--- src/rtl/ram_march_tester.sv ---
// ram_march_tester: march BIST controller for a single-port RAM.
// Runs W0 (write PATTERN, up), R0 (read PATTERN, up), W1 (write ~PATTERN, down) and
// R1 (read ~PATTERN, down), then drains outstanding compares. It reports pass/fail
// and the address/data of the first mismatch.
// Ports:
//   clk, reset_n                 clock, async active-low reset
//   start                        level-sampled test request (accepted in IDLE/DONE)
//   busy, done, pass, fail       status (pass/fail valid while done)
//   fail_addr, fail_data         first mismatch address / read data
//   mem_en, mem_r, mem_addr,
//   mem_data                     RAM request (registered, one access per cycle)
//   mem_out                      RAM read data, valid RD_LAT cycles after the read
module ram_march_tester #(
  parameter int unsigned       ADDR_W  = 6,
  parameter int unsigned       DATA_W  = 8,
  parameter logic [DATA_W-1:0] PATTERN = DATA_W'(8'h55),
  parameter int unsigned       RD_LAT  = 1
) (
  input  logic              clk,
  input  logic              reset_n,
  input  logic              start,
  output logic              busy,
  output logic              done,
  output logic              pass,
  output logic              fail,
  output logic [ADDR_W-1:0] fail_addr,
  output logic [DATA_W-1:0] fail_data,
  output logic [DATA_W-1:0] mem_data,
  output logic [ADDR_W-1:0] mem_addr,
  output logic              mem_r,
  output logic              mem_en,
  input  logic [DATA_W-1:0] mem_out
);

  localparam int unsigned       LAST     = RD_LAT - 1;
  localparam int unsigned       CNT_W    = (RD_LAT > 1) ? $clog2(RD_LAT) : 1;
  localparam logic [ADDR_W-1:0] ADDR_MAX = '1;

  typedef enum logic [2:0] {
    S_IDLE, S_W0, S_R0, S_W1, S_R1, S_DRAIN, S_DONE
  } state_t;

  state_t              state_q, state_d;
  logic                busy_q, busy_d;
  logic                done_q, done_d;
  logic                pass_q, pass_d;
  logic                fail_q, fail_d;
  logic [ADDR_W-1:0]   fail_addr_q, fail_addr_d;
  logic [DATA_W-1:0]   fail_data_q, fail_data_d;
  logic                mem_en_q, mem_en_d;
  logic                mem_r_q, mem_r_d;
  logic [ADDR_W-1:0]   mem_addr_q, mem_addr_d;
  logic [DATA_W-1:0]   mem_data_q, mem_data_d;
  logic [DATA_W-1:0]   exp_q, exp_d;
  logic [CNT_W-1:0]    drain_cnt_q, drain_cnt_d;

  // Compare pipeline: stage 0 captures the read driven this cycle, the last stage
  // lines up with its data on mem_out.
  logic                pipe_vld_q  [RD_LAT];
  logic [DATA_W-1:0]   pipe_exp_q  [RD_LAT];
  logic [ADDR_W-1:0]   pipe_addr_q [RD_LAT];

  logic                mismatch_c;

  assign mismatch_c = pipe_vld_q[LAST] && (mem_out != pipe_exp_q[LAST]);

  // Next-state: each state value names the phase of the access being driven now.
  always_comb begin
    state_d     = state_q;
    busy_d      = busy_q;
    done_d      = done_q;
    pass_d      = pass_q;
    fail_d      = fail_q;
    fail_addr_d = fail_addr_q;
    fail_data_d = fail_data_q;
    mem_en_d    = 1'b0;
    mem_r_d     = 1'b1;
    mem_addr_d  = '0;
    mem_data_d  = '0;
    exp_d       = '0;
    drain_cnt_d = '0;

    case (state_q)
      S_IDLE, S_DONE: begin
        if (start) begin
          state_d     = S_W0;
          busy_d      = 1'b1;
          done_d      = 1'b0;
          pass_d      = 1'b0;
          fail_d      = 1'b0;
          fail_addr_d = '0;
          fail_data_d = '0;
          mem_en_d    = 1'b1;
          mem_r_d     = 1'b0;
          mem_data_d  = PATTERN;
        end
      end
      S_W0: begin
        mem_en_d = 1'b1;
        if (mem_addr_q == ADDR_MAX) begin
          state_d = S_R0;
          exp_d   = PATTERN;
        end else begin
          mem_r_d    = 1'b0;
          mem_addr_d = mem_addr_q + ADDR_W'(1);
          mem_data_d = PATTERN;
        end
      end
      S_R0: begin
        mem_en_d = 1'b1;
        if (mem_addr_q == ADDR_MAX) begin
          state_d    = S_W1;
          mem_r_d    = 1'b0;
          mem_addr_d = ADDR_MAX;
          mem_data_d = ~PATTERN;
        end else begin
          mem_addr_d = mem_addr_q + ADDR_W'(1);
          exp_d      = PATTERN;
        end
      end
      S_W1: begin
        mem_en_d = 1'b1;
        if (mem_addr_q == '0) begin
          state_d    = S_R1;
          mem_addr_d = ADDR_MAX;
          exp_d      = ~PATTERN;
        end else begin
          mem_r_d    = 1'b0;
          mem_addr_d = mem_addr_q - ADDR_W'(1);
          mem_data_d = ~PATTERN;
        end
      end
      S_R1: begin
        if (mem_addr_q == '0) begin
          state_d = S_DRAIN;
        end else begin
          mem_en_d   = 1'b1;
          mem_addr_d = mem_addr_q - ADDR_W'(1);
          exp_d      = ~PATTERN;
        end
      end
      S_DRAIN: begin
        if (drain_cnt_q == CNT_W'(LAST)) begin
          state_d = S_DONE;
          busy_d  = 1'b0;
          done_d  = 1'b1;
          pass_d  = 1'b1;
        end else begin
          drain_cnt_d = drain_cnt_q + CNT_W'(1);
        end
      end
      default: state_d = S_IDLE;
    endcase

    // First mismatch wins over everything: stop issuing and report.
    if (mismatch_c) begin
      state_d     = S_DONE;
      busy_d      = 1'b0;
      done_d      = 1'b1;
      pass_d      = 1'b0;
      fail_d      = 1'b1;
      fail_addr_d = pipe_addr_q[LAST];
      fail_data_d = mem_out;
      mem_en_d    = 1'b0;
      mem_r_d     = 1'b1;
      mem_addr_d  = '0;
      mem_data_d  = '0;
      exp_d       = '0;
      drain_cnt_d = '0;
    end
  end

  // State and output registers.
  always_ff @(posedge clk or negedge reset_n) begin
    if (!reset_n) begin
      state_q     <= S_IDLE;
      busy_q      <= 1'b0;
      done_q      <= 1'b0;
      pass_q      <= 1'b0;
      fail_q      <= 1'b0;
      fail_addr_q <= '0;
      fail_data_q <= '0;
      mem_en_q    <= 1'b0;
      mem_r_q     <= 1'b1;
      mem_addr_q  <= '0;
      mem_data_q  <= '0;
      exp_q       <= '0;
      drain_cnt_q <= '0;
    end else begin
      state_q     <= state_d;
      busy_q      <= busy_d;
      done_q      <= done_d;
      pass_q      <= pass_d;
      fail_q      <= fail_d;
      fail_addr_q <= fail_addr_d;
      fail_data_q <= fail_data_d;
      mem_en_q    <= mem_en_d;
      mem_r_q     <= mem_r_d;
      mem_addr_q  <= mem_addr_d;
      mem_data_q  <= mem_data_d;
      exp_q       <= exp_d;
      drain_cnt_q <= drain_cnt_d;
    end
  end

  // Compare pipeline; a mismatch discards everything still in flight.
  always_ff @(posedge clk or negedge reset_n) begin
    if (!reset_n) begin
      for (int unsigned i = 0; i < RD_LAT; i++) begin
        pipe_vld_q[i]  <= 1'b0;
        pipe_exp_q[i]  <= '0;
        pipe_addr_q[i] <= '0;
      end
    end else if (mismatch_c) begin
      for (int unsigned i = 0; i < RD_LAT; i++) begin
        pipe_vld_q[i] <= 1'b0;
      end
    end else begin
      pipe_vld_q[0]  <= mem_en_q & mem_r_q;
      pipe_exp_q[0]  <= exp_q;
      pipe_addr_q[0] <= mem_addr_q;
      for (int unsigned i = 1; i < RD_LAT; i++) begin
        pipe_vld_q[i]  <= pipe_vld_q[i-1];
        pipe_exp_q[i]  <= pipe_exp_q[i-1];
        pipe_addr_q[i] <= pipe_addr_q[i-1];
      end
    end
  end

  assign busy      = busy_q;
  assign done      = done_q;
  assign pass      = pass_q;
  assign fail      = fail_q;
  assign fail_addr = fail_addr_q;
  assign fail_data = fail_data_q;
  assign mem_en    = mem_en_q;
  assign mem_r     = mem_r_q;
  assign mem_addr  = mem_addr_q;
  assign mem_data  = mem_data_q;

endmodule

--- config.mk ---
export PLATFORM = asap7
export DESIGN_NAME = ram_march_tester
export DESIGN_NICKNAME = d
export VERILOG_FILES = /design/src/rtl/ram_march_tester.sv
export SDC_FILE = /design/constraint.sdc
export NUM_CORES = 1
export LEC_CHECK = 0
export BUFFER_PORTS_ARGS = -buffer_cell BUFx2_ASAP7_75t_R
export CAP_MARGIN = 15
export CORE_ASPECT_RATIO = 1.2
export CORE_MARGIN = 1
export CORE_UTILIZATION = 44
export CORNER = WC
export DETAILED_ROUTE_END_ITERATION = 8
export GPL_ROUTABILITY_DRIVEN = 1
export HOLD_SLACK_MARGIN = 12.0
export PLACE_DENSITY_LB_ADDON = 0.1
export RECOVER_POWER = 100
export SYNTH_ARGS = -nofsm -noshare
export SYNTH_HDL_FRONTEND = slang
export SYNTH_SLANG_ARGS = --single-unit
export TNS_END_PERCENT = 10
--- constraint.sdc ---
# times in ps, capacitances in fF
create_clock -name clk -period 460 [get_ports clk]
set_input_delay 92 -clock clk [delete_from_list [all_inputs] [get_ports clk]]
set_output_delay 92 -clock clk [all_outputs]
set_load 2 [all_outputs]
# After elaboration in Yosys (flattened, before gate mapping)
# Cells that the tools add are included.
# Widths: inputs -> output; s select.
[word_totals]
out_inout_bits = 34
rom_bits = 0
word_cells = 100
latch_bits = 0
mem_count = 0
in_bits = 11
register_bits = 61
ramBits = 0
[op_classes]
n_reduce_logical = 11
muxes = 55
div = 0
shifts = 0
bitwise = 1
multipliers = 0
order_cmp = 0
addsub = 3
n_eq_ne = 14
[op_table]
columns = ["operator", "n"]
rows = [
  ["$mux 8", 8],
  ["$pmux 8 s4", 2],
  ["$mux 6", 8],
  ["$pmux 6 s4", 1],
  ["$mux 1", 21],
  ["$mux 3", 7],
  ["$mux 7", 3],
  ["$ne 3x3->1 const B", 6],
  ["$pmux 3 s6", 1],
  ["$eq 3x3->1 const B", 3],
  ["$ne 8x8->1", 1],
  ["$add 6x1->6 const B", 1],
  ["$eq 3x2->1 const B", 2],
  ["$eq 6x6->1 const B", 1],
  ["$logic_not 6->1", 1],
  ["$reduce_and 6->1", 1],
  ["$sub 6x1->6 const B", 1],
  ["$pmux 1 s2", 2],
  ["$pmux 1 s4", 1],
  ["$reduce_bool 2->1", 2],
  ["$eq 3x1->1 const B", 1],
  ["$logic_not 3->1", 1],
  ["$pmux 1 s3", 1],
  ["$reduce_and 3->1", 1],
  ["7 further kinds", 7],
]

# Logic depth before layout (Yosys ltp)
# Gate-level depths: netlist of the first run.
[logic_depth]
depth_word = 4
ltp_mapped = 8

# Worst setup path after synthesis of the first run
# No wires, ideal clock.
[synth_timing]
path_kind = "register to register"
from = "register mem_addr_q[0], in the netlist mem_addr[0]"
to = "register state_q[0]"
setup_slack_ps = 35.7
stages_incl_launch_ff = 9
arrival_ps = 413.7
required_time_ps = 449.4
setup_ps = 10.6
synth_period_minus_slack_ps = 424.3
n_path_buf = 3
path_cell_list = "DFFASRHQNx1 BUFx6f OR4x1 BUFx6f OA211x2 AND2x4 OR2x2 OA211x2 BUFx6f"
[synth_between]
elab_chain_len = 3
word_cells_on_any_way = 7
cone_classes = "eq/ne: 5; reduce/logical: 2"
[synth_rtl]
columns = ["item", "line", "rtl"]
rows = [
  ["start, declared", "52", "logic [ADDR_W-1:0] mem_addr_q, mem_addr_d;"],
  ["start signal, assigned", "199", "mem_addr_q <= mem_addr_d;"],
  ["$eq 6x6->1 or $logic_not 6->1 (tied branches)", "n/a", ""],
  ["$ne 3x3->1 (no line)", "n/a", ""],
  ["$reduce_and 6->1 (no line) *", "n/a", ""],
  ["end signal, assigned", "190", "state_q <= state_d;"],
  ["end, declared", "43", "state_t state_q, state_d;"],
]
# Mark *: on every way between the ends. The rest lies on a longest branch, timed or not.
# A chain may end at the register's enable or synchronous reset.

# Worst setup path in the final report of the first run
[layout_timing]
from = "register mem_addr_q[3], in the netlist mem_addr[3]"
to = "output port mem_addr[3]"
[layout_lines]
columns = ["item", "line", "rtl"]
rows = [
  ["end, declared", "29", "output logic [ADDR_W-1:0] mem_addr,"],
]
# No word-level cell between the ends.

==> out/summary.log, run 1 <==
qor: drt.dr.pass1.iters 3
qor: clocking.tritoncts built
qor: run.maxCapViolCount 0
qor: setup_path.reg2reg_to state_q[2]$_DFFE_PN0P_
qor: drt.vias 2,395
qor: drt.routed_wirelength 653 um
qor: setup_path.critical_path.startpoint_type flop
qor: finish.final_cell_mix BUFx2 (65), DFFASRHQNx1 (42), TIEHIx1 (42)
qor: clocking.clock_latency 85 ps
qor: synth.ys.flop_type DFFASRHQNx1
qor: global_routing.global_route.usage.total 7.16%
qor: placement.buffer_ports.inserted 44
qor: synth.yosys_register_bits 42
qor: synth.ys_seq_area_share 45.7%
qor: placement.hpwlAfterDp 490 um
qor: synth.top_area_cell_type_share_of_the_netlist_area 45.7%
qor: power.power.net_switching 0.196 mW
qor: drt.detail_route.vias_per_cell 6.03
qor: clocking.cts.path.max_buffers 2
qor: synth.ys_async_sr_fraction 100%
qor: setup_path.reg2regPathDepth 6
qor: placement.gp_routability_congestion 0.536
qor: floorplanning.die-area 119 um2
qor: floorplanning.fp-row-count 35
qor: timing.max-slew-margin-rel 51.9%
qor: timing.hold_viol_final 0
qor: synth.ys.warnings.count 1
qor: placement.preCtsSetupSlack 44.5 ps
qor: floorplanning.die_w 10.1 um
qor: timing.fin_ws 38.7 ps
qor: power.switching_share 39.2%
qor: timing.finalSetupTns 0 ps
qor: floorplanning.pin_count 45
qor: setup_path.setup.worst_path.class reg2out
qor: global_routing.first_global_vias 2,363
qor: drt.wl_per_cell 1.64 um
qor: global_routing.grt_pass1_wl 1110 um
qor: timing.finalSetupViolations 0
qor: clocking.cts_buffers 5
qor: timing.max_freq 2.37 GHz
qor: setup_path.worstPathRequired 368 ps
qor: floorplanning.die_y 11.8 um
qor: clocking.cts.htree.levels 2
qor: power.cell_internal_pwr 0.303 mW
qor: synth.postSynthAreaPerCell 0.143 um2
qor: timing.worst-slew-pin-transition 154 ps
qor: setup_path.end_kind primary output
qor: placement.dpl-instance-area 40.9 um2
qor: synth.mappedNetlistArea 34.9 um2
qor: setup_path.r2r_slack 39 ps
qor: timing.rsz0062_at_grt no
qor: drt.drc 0
qor: synth.ys_top_cells_by_area DFFASRHQNx1 (46%), OA21x2 (10%), AOI21x1 (5.0%)
qor: timing.post-route-period-util 91.6%
qor: power.clockPowerShare 9.6%
qor: finish.layout.cell_area.non_filler 41.7 um2
qor: setup_path.arrival_time_at_the_worst_endpoint 329 ps
qor: setup_path.timing.critical_path.from mem_addr[3]$_DFF_PN0_
qor: finish.instances_no_fill 397
qor: drt.antenna_violating_nets_post_route 0
qor: worst_hold_path.timing.hold.worst.class in2async
qor: floorplanning.initial_utilization 45.8%
qor: synth.post_synth_inst_count 243
qor: finish.flow.area_growth_from_synthesis 19.7%
qor: timing.finalWorstPathRequiredPeriod 421 ps
qor: timing.final.setup_skew 9.92 ps
qor: clocking.clkTransAtPathRegs 66 ps
qor: power.power_density 12,000 nW/um2
qor: placement.numPlacedInstances 388
qor: timing.maxSlewViolCount 0
qor: power.power.share.sequential 33.0%
qor: global_routing.maximum_number_of_pins_on_one_net_before_global_route_repair 23
qor: clocking.cts.repair_timing.setup_buffer_count 0
qor: clocking.cts.root.buffer_cell BUFx2
qor: setup_path.regToRegStartpoint pipe_exp_q[5]$_DFFE_PN0N_
qor: finish.drive_above_1_share 40.7%
qor: power.power.static_leakage 385 nW
qor: power.combPwrFrac 57.4%
qor: global_routing.global_route.overflow_total 0
qor: finish.num_antenna_cells 0
qor: synth.synth_top_cell_by_area DFFASRHQNx1
qor: drt.drt_iter0_markers 58
qor: finish.final_common_cell BUFx2
qor: finish.nFillCells 447
qor: synth.synth_cell_types 32
qor: finish.finish.utilization 54.9%
qor: floorplanning.design.core.area 76.0 um2
qor: power.power.ir.vdd_worst 0.00246 V
qor: clocking.cts_sinks 42
qor: setup_path.cp_max_fo 4
qor: outcome.outcome finished, final reports clean
qor: finish.layout.nets 337
-- power by group through the flow --
| stage | Sequential (mW) | Combinational, mW | Clock [mW] |
|---|---|---|---|
| after floorplan | 0.162 | 0.249 | 0 |
| after global placement | 0.167 | 0.287 | 0 |
| after detailed placement | 0.168 | 0.288 | 0 |
| after CTS | 0.165 | 0.289 | 0.0487 |
| after global routing | 0.168 | 0.304 | 0.0508 |
| final | 0.165 | 0.286 | 0.0479 |
-- flip-flops by register name, summed over array words and instances (netlist names), 2 cells and up --
name / cells
exp_q: 2
fail_addr: 6
fail_data: 8
mem_addr: 6
mem_data: 2
pipe_addr_q: 6
pipe_exp_q: 2
state_q: 3
-- what timing repair did --
| action | in CTS | in global routing |
|---|---|---|
| hold buffers | 1 | 0 |
| gates resized for setup | 0 | 0 |
| endpoints found under the hold margin | 10 | 0 |
-- critical path, stage by stage, from the launching register on --
cell	delay (ps)
DFFASRHQNx1	124
BUFx2	52
INVx1	28
BUFx2	40
-- kinds of logic (layout without fill, tap and decap cells) --
family | count (synthesis) | after routing | synth area share [%]
flops | 42 | 42 | 45.7
buf+inv | 61 | 104 | 10.7
compound gates | 82 | 82 | 27.4
xor+xnor | 4 | 4 | 1.84
simple gates | 53 | 53 | 14.3
other cells | 1 | 42 | 0.125
-- metrics by stage --
stage / hold WS (ps) / power (mW)
6_report: 22.9 / 0.499
5_1_grt: 19.8 / 0.523
4_1_cts: 24.1 / 0.503
3_5_place_dp: 84.8 / 0.456
3_3_place_gp: 83.8 / 0.455
2_1_floorplan: 49.2 / 0.411
-- layout make-up --
type                       count  area [um2]  share of cell area, %
inverter                      35        1.53                   3.67
tie                           42        1.84                   4.40
clock buffer                   6       0.569                   1.36
sequential                    42        15.9                   38.2
multi-input combinational    139        15.2                   36.4
timing repair buffer          61        4.46                   10.7
clock inverter                 2       0.190                  0.454
tap                           70        2.04                   4.89
-- synthesized netlist by cell type, drive strengths merged (6+ instances only) --
library cell / number
OR2: 6
OA21: 34
AND3: 6
BUF: 26
AOI21: 15
NAND2: 12
DFFASRHQN: 42
AO21: 6
INV: 35
OA22: 6
AND2: 9
OAI22: 9
OR3: 7
-- how the worst max path moves through the flow --
stage                             endpoint  slack, ps  cells after the start
floorplan           state_q[0]$_DFFE_PN0P_         36                      8
global placement     mem_addr[3]$_DFF_PN0_         48                      5
detailed placement  state_q[0]$_DFFE_PN0P_         44                      5
CTS                            mem_addr[3]         37                      3
global route                   mem_addr[3]         23                      3
finish                         mem_addr[3]         39                      3
-- routing by layer --
metal  global-route usage (%)  vias up  wire length, um
M1                          -      933                -
M2                       15.8     1348              249
M3                       14.6       93              326
M4                       2.44       21               59
M5                       2.24        0               18
M6                          0        0                0
M7                          0        -                0
No activity file was read; power rests on OpenSTA's default activity.
==> inputs of run 2 (changes only) <==
--- a/config.mk
+++ b/config.mk
@@ -9,7 +9,7 @@
 export CAP_MARGIN = 15
 export CORE_ASPECT_RATIO = 1.2
 export CORE_MARGIN = 1
-export CORE_UTILIZATION = 44
+export CORE_UTILIZATION = 57
 export CORNER = WC
 export DETAILED_ROUTE_END_ITERATION = 8
 export GPL_ROUTABILITY_DRIVEN = 1
==> out/summary.log, run 2 (synthesized netlist as in run 1, its figures left out) <==
qor: finish.nFillCells 340
qor: global_routing.gr-usage-m3 17.4%
qor: setup_path.setup.worst_path.class reg2out
qor: power.cell_internal_pwr 0.304 mW
qor: placement.dpl-instance-area 40.7 um2
qor: setup_path.cp_max_fo 6
qor: placement.gp_routability_congestion 0.564
qor: setup_path.worstPathRequired 368 ps
qor: finish.instances_no_fill 387
qor: run.maxCapViolCount 0
qor: setup_path.arrival_time_at_the_worst_endpoint 333 ps
qor: timing.max_freq 2.36 GHz
qor: global_routing.grt-busiest-layer M2
qor: drt.drc 0
qor: floorplanning.design.core.area 59.2 um2
qor: global_routing.m4_layer_usage_reported_by_global_route 2.20%
qor: power.combPwrFrac 57.4%
qor: clocking.tritoncts built
qor: drt.vias 2,442
qor: finish.flow.area_growth_from_synthesis 18.7%
qor: timing.max-slew-margin-rel 31.2%
qor: power.clockPowerShare 9.3%
qor: floorplanning.initial_utilization 58.9%
qor: worst_hold_path.timing.hold.worst.class in2async
qor: outcome.outcome finished, final reports clean
qor: finish.final_cell_mix BUFx2 (64), DFFASRHQNx1 (42), TIEHIx1 (42)
qor: global_routing.global_route.usage.total 8.18%
qor: timing.worst-slew-pin-transition 220 ps
qor: placement.buffer_ports.inserted 44
qor: clocking.ctsHoldBuffers 0
qor: global_routing.grt_pass1_wl 1030 um
qor: drt.routed_wirelength 620 um
qor: timing.finalSetupViolations 0
qor: finish.finish.utilization 69.9%
qor: timing.post-route-period-util 92.3%
qor: finish.layout.nets 335
qor: timing.fin_ws 35.4 ps
qor: power.power.net_switching 0.196 mW
qor: clocking.clkTransAtPathRegs 62 ps
qor: placement.numPlacedInstances 379
qor: power.power_density 12,100 nW/um2
qor: timing.maxSlewViolCount 0
qor: clocking.cts.repair_timing.setup_buffer_count 0
qor: timing.rsz0062_at_grt no
qor: global_routing.global_route.overflow_total 0
qor: global_routing.grt.m2_usage 17.5%
qor: timing.finalWorstPathRequiredPeriod 425 ps
qor: timing.finalSetupTns 0 ps
qor: clocking.cts_repair_resize_count 0
qor: finish.drive_above_1_share 40.3%
qor: finish.final_common_cell BUFx2
qor: clocking.cts.path.max_buffers 2
qor: drt.drt_iter0_markers 82
qor: clocking.cts_sinks 42
qor: clocking.cts.root.buffer_cell BUFx2
qor: global_routing.first_global_vias 2,225
qor: placement.hpwlAfterDp 479 um
qor: floorplanning.die-area 96.6 um2
qor: setup_path.critical_path.startpoint_type flop
qor: floorplanning.fp-row-count 31
qor: drt.wl_per_cell 1.60 um
qor: floorplanning.die_w 9.14 um
qor: drt.detail_route.vias_per_cell 6.31
qor: clocking.clock_latency 82 ps
qor: setup_path.end_kind primary output
qor: clocking.cts_buffers 5
qor: floorplanning.pin_count 45
qor: finish.max_ffs_per_register 8
qor: global_routing.maximum_number_of_pins_on_one_net_before_global_route_repair 33
qor: timing.hold_viol_final 0
qor: drt.dr.pass1.iters 2
qor: power.power.static_leakage 386 nW
qor: finish.layout.cell_area.non_filler 41.4 um2
qor: floorplanning.die_y 10.6 um
qor: drt.antenna_violating_nets_post_route 0
qor: power.power.share.sequential 33.2%
qor: timing.final.setup_skew 9.92 ps
qor: placement.preCtsSetupSlack 47.6 ps
qor: power.switching_share 39.1%
qor: power.power.ir.vdd_worst 0.00246 V
qor: clocking.cts.htree.levels 2
qor: finish.num_antenna_cells 0
==> run 2: changes by cell type in the layout (fill, tap and decap cells not counted), sizes merged <==
cell  before  now
BUF       67   66
INV       37   36
==> run 2: final timing paths <==
kind | cells after the start | endpoint | slack (ps) | from
max | 3 | mem_addr[5] | 35 | mem_addr[5]$_DFF_PN0_
min | 1 | pipe_addr_q[4]$_DFFE_PN0N_ | 35 | reset_n
max reg2reg | 5 | state_q[2]$_DFFE_PN0P_ | 37 | mem_addr[0]$_DFF_PN0_
min reg2reg | 1 | pipe_exp_q[5]$_DFFE_PN0N_ | 82 | pipe_exp_q[5]$_DFFE_PN0N_
max in group asynchronous | 2 | mem_addr[5]$_DFF_PN0_ | 278 | reset_n
min in group clk | 2 | fail_data[7]$_DFFE_PN0P_ | 37 | mem_out[7]
==> run 2: metrics by stage <==
step	total power, mW	hold slack [ps]
2_1_floorplan	0.411	49.2
3_3_place_gp	0.453	84.2
3_5_place_dp	0.456	84.6
4_1_cts	0.502	34.4
5_1_grt	0.520	30.4
6_report	0.500	34.6
==> run 2: area by class of cell <==
type / instances / area [um2] / share of cell area (%)
clock inverters: 1 / 0.102 / 0.247
inverters: 35 / 1.53 / 3.70
repair buffers: 59 / 4.37 / 10.6
clock buffers: 7 / 0.642 / 1.55
tie cells: 42 / 1.84 / 4.44
well taps: 62 / 1.81 / 4.37
flip-flops and latches: 42 / 15.9 / 38.5
multi-input cells: 139 / 15.2 / 36.6
==> run 2: critical path: stages, from the launching register on <==
cell and delay [ps]:
DFFASRHQNx1 132, BUFx2 56, INVx1 26, BUFx2 38
==> run 2: power groups by stage <==
stage / clock (mW) / sequential (mW) / combinational, mW
after detailed placement: 0 / 0.169 / 0.288
after CTS: 0.0470 / 0.166 / 0.289
final: 0.0467 / 0.166 / 0.287
after global routing: 0.0491 / 0.169 / 0.302
after global placement: 0 / 0.168 / 0.285
after floorplan: 0 / 0.162 / 0.249
==> run 2: per-layer routing <==
layer | wire (um) | vias to the layer above
M4 | 52 | 30
M6 | 0 | 0
M1 | - | 929
M7 | 0 | -
M3 | 334 | 149
M5 | 25 | 0
M2 | 208 | 1334
==> inputs of run 3 (changes only) <==
--- a/config.mk
+++ b/config.mk
@@ -5,6 +5,7 @@
 export SDC_FILE = /design/constraint.sdc
 export NUM_CORES = 1
 export LEC_CHECK = 0
+export ABC_AREA = 1
 export BUFFER_PORTS_ARGS = -buffer_cell BUFx2_ASAP7_75t_R
 export CAP_MARGIN = 15
 export CORE_ASPECT_RATIO = 1.2
==> out/summary.log, run 3 <==
qor: outcome.outcome finished, final reports clean
qor: placement.numPlacedInstances 401
qor: drt.antenna_violating_nets_post_route 0
qor: finish.instances_no_fill 409
qor: drt.routed_wirelength 572 um
qor: synth.ys.warnings.count 1
qor: timing.finalSetupViolations 0
qor: setup_path.timing.critical_path.from mem_addr[0]$_DFF_PN0_
qor: floorplanning.initial_utilization 59.0%
qor: drt.detail_route.vias_per_cell 5.53
qor: setup_path.cp_max_fo 5
qor: setup_path.setup.worst_path.class reg2reg
qor: synth.synth_commonest_cells INVx1 (43), DFFASRHQNx1 (42), NOR2x1 (31)
qor: setup_path.regToRegStartpoint mem_addr[0]$_DFF_PN0_
qor: synth.top_area_cell_type_share_of_the_netlist_area 45.3%
qor: synth.synth_top_cell_by_area DFFASRHQNx1
qor: drt.m3RoutedLength 293 um
qor: finish.max_ffs_per_register 8
qor: timing.rsz0062_at_grt no
qor: synth.ys_seq_area_share 45.3%
qor: global_routing.grt_pass1_wl 977 um
qor: placement.hpwlAfterDp 457 um
qor: synth.yosys_register_bits 42
qor: clocking.tritoncts built
qor: clocking.clock_latency 82 ps
qor: timing.post-route-period-util 94.5%
qor: worst_hold_path.timing.hold.worst.class in2async
qor: placement.buffer_ports.inserted 44
qor: finish.layout.nets 357
qor: global_routing.maximum_number_of_pins_on_one_net_before_global_route_repair 25
qor: synth.mappedNetlistArea 35.2 um2
qor: drt.dr_wl_m4 39 um
qor: drt.wl_per_cell 1.40 um
qor: synth.ys_async_sr_fraction 100%
qor: clocking.cts.root.buffer_cell BUFx2
qor: clocking.cts_sinks 42
qor: finish.num_antenna_cells 0
qor: timing.max-slew-margin-rel 48.5%
qor: synth.postSynthAreaPerCell 0.136 um2
qor: floorplanning.die-area 97.3 um2
qor: global_routing.global_route.usage.total 7.78%
qor: clocking.cts.repair_timing.setup_buffer_count 0
qor: floorplanning.design.core.area 59.7 um2
qor: finish.layout.cell_area.non_filler 42.2 um2
qor: power.power_density 11,200 nW/um2
qor: floorplanning.die_y 10.6 um
qor: finish.final_common_cell BUFx2
qor: setup_path.critical_path.startpoint_type flop
qor: timing.finalWorstPathRequiredPeriod 435 ps
qor: setup_path.end_kind flop
qor: power.power.ir.vdd_worst 0.00248 V
qor: floorplanning.pin_count 45
qor: clocking.ctsHoldBuffers 0
qor: synth.ys_top_cells_by_area DFFASRHQNx1 (45%), NOR2x1 (7.7%), INVx1 (5.3%)
qor: placement.gp_routability_congestion 0.513
qor: setup_path.arrival_time_at_the_worst_endpoint 491 ps
qor: timing.hold_viol_final 0
qor: timing.max_freq 2.30 GHz
qor: finish.drive_above_1_share 34.6%
qor: clocking.cts.path.max_buffers 2
qor: synth.ys.flop_type DFFASRHQNx1
qor: clocking.cts.htree.levels 2
qor: global_routing.first_global_vias 2,264
qor: global_routing.global_route.overflow_total 0
qor: timing.maxSlewViolCount 0
qor: drt.drt_iter0_markers 31
qor: timing.final.setup_skew 9.15 ps
qor: drt.dr.pass1.iters 4
qor: placement.preCtsSetupSlack 26.0 ps
qor: clocking.clkTransAtPathRegs 62 ps
qor: power.power.static_leakage 409 nW
qor: floorplanning.die_w 9.17 um
qor: placement.dpl-instance-area 41.5 um2
qor: drt.detail_route.wirelength.m2 213 um
qor: synth.synth_cell_types 25
qor: drt.drc 0
qor: timing.finalSetupTns 0 ps
qor: finish.final_cell_mix BUFx2 (56), INVx1 (46), DFFASRHQNx1 (42), TIEHIx1 (42), NOR2x1 (32)
qor: setup_path.crit_path_cell_trace NOR2x1, NAND2x1, NOR2x2, OAI21x1, NOR2x2, INVx2, AOI21x1, NAND2x2
qor: floorplanning.fp-row-count 31
qor: drt.vias 2,262
qor: setup_path.critical-path-top-cell-by-count NOR2x2
qor: timing.hold_slack 25.6 ps
qor: setup_path.worstPathRequired 516 ps
qor: timing.fin_ws 25.2 ps
qor: finish.flow.area_growth_from_synthesis 19.9%
qor: clocking.cts_repair_resize_count 0
qor: synth.post_synth_inst_count 258
qor: synth.yosys.cell_count.top_type INVx1
qor: run.maxCapViolCount 0
qor: timing.worst-slew-pin-transition 165 ps
qor: setup_path.critPathMaxStageDelay 126 ps
qor: setup_path.crit_slowest_cell DFFASRHQNx1
qor: clocking.cts_buffers 5
run 3: stage by stage:
step | utilization, % | power [mW]
6_report | 70.7 | 0.475
5_1_grt | 70.7 | 0.496
3_3_place_gp | 69.6 | 0.426
4_1_cts | 71.0 | 0.479
3_5_place_dp | 69.6 | 0.429
2_1_floorplan | - | 0.381
run 3: path summary, 6_finish.rpt:
kind | cells past startpoint | end | slack, ps
min in group clk | 3 | fail$_DFFE_PN0P_ | 50
max in group asynchronous | 2 | exp_q[6]$_DFF_PN0_ | 279
hold / removal | 1 | state_q[0]$_DFFE_PN0P_ | 26
setup reg to reg | 8 | state_q[2]$_DFFE_PN0P_ | 25
hold reg to reg | 1 | done$_DFFE_PN0P_ | 83
setup / recovery | 8 | state_q[2]$_DFFE_PN0P_ | 25
run 3: per-layer routing:
metal  track usage [%]  share of wire (%)  vias to the layer above
M5                2.92                4.4                        0
M7                   0                  0                        -
M3                16.9                 51                      103
M2                15.9                 37                     1211
M1                   -                  -                      919
M4                2.10                6.8                       29
M6                   0                  0                        0
run 3: cell families (layout without fill, tap and decap cells):
family	after synthesis	in the layout	share of synthesized area [%]
simple gates	84	84	24.4
xor+xnor	2	2	0.912
compound gates	66	66	19.6
buf+inv	63	111	9.70
flops	42	42	45.3
other cells	1	42	0.124
run 3: final cells by class:
cell class	count	area, um2
Fill cell	341	17.5
Sequential cell	42	15.9
Multi-Input combinational cell	152	15.7
Timing Repair Buffer	51	3.72
Inverter	52	2.38
Tie cell	42	1.84
Tap cell	62	1.81
Clock buffer	7	0.773
Clock inverter	1	0.0729
run 3: where the power goes:
part           total, mW  switching, mW  internal [mW]  leakage, nW
clock             0.0518         0.0280         0.0238         14.3
combinational      0.276          0.158          0.118          306
sequential         0.147         0.0204          0.126         89.0
total              0.475          0.206          0.268          409
run 3: worst max-delay path, delay by kind of cell (launching register included):
family          cells  cell delay (ps)
flops               1              126
simple gates        5              201
buf+inv             1               18
compound gates      2               61
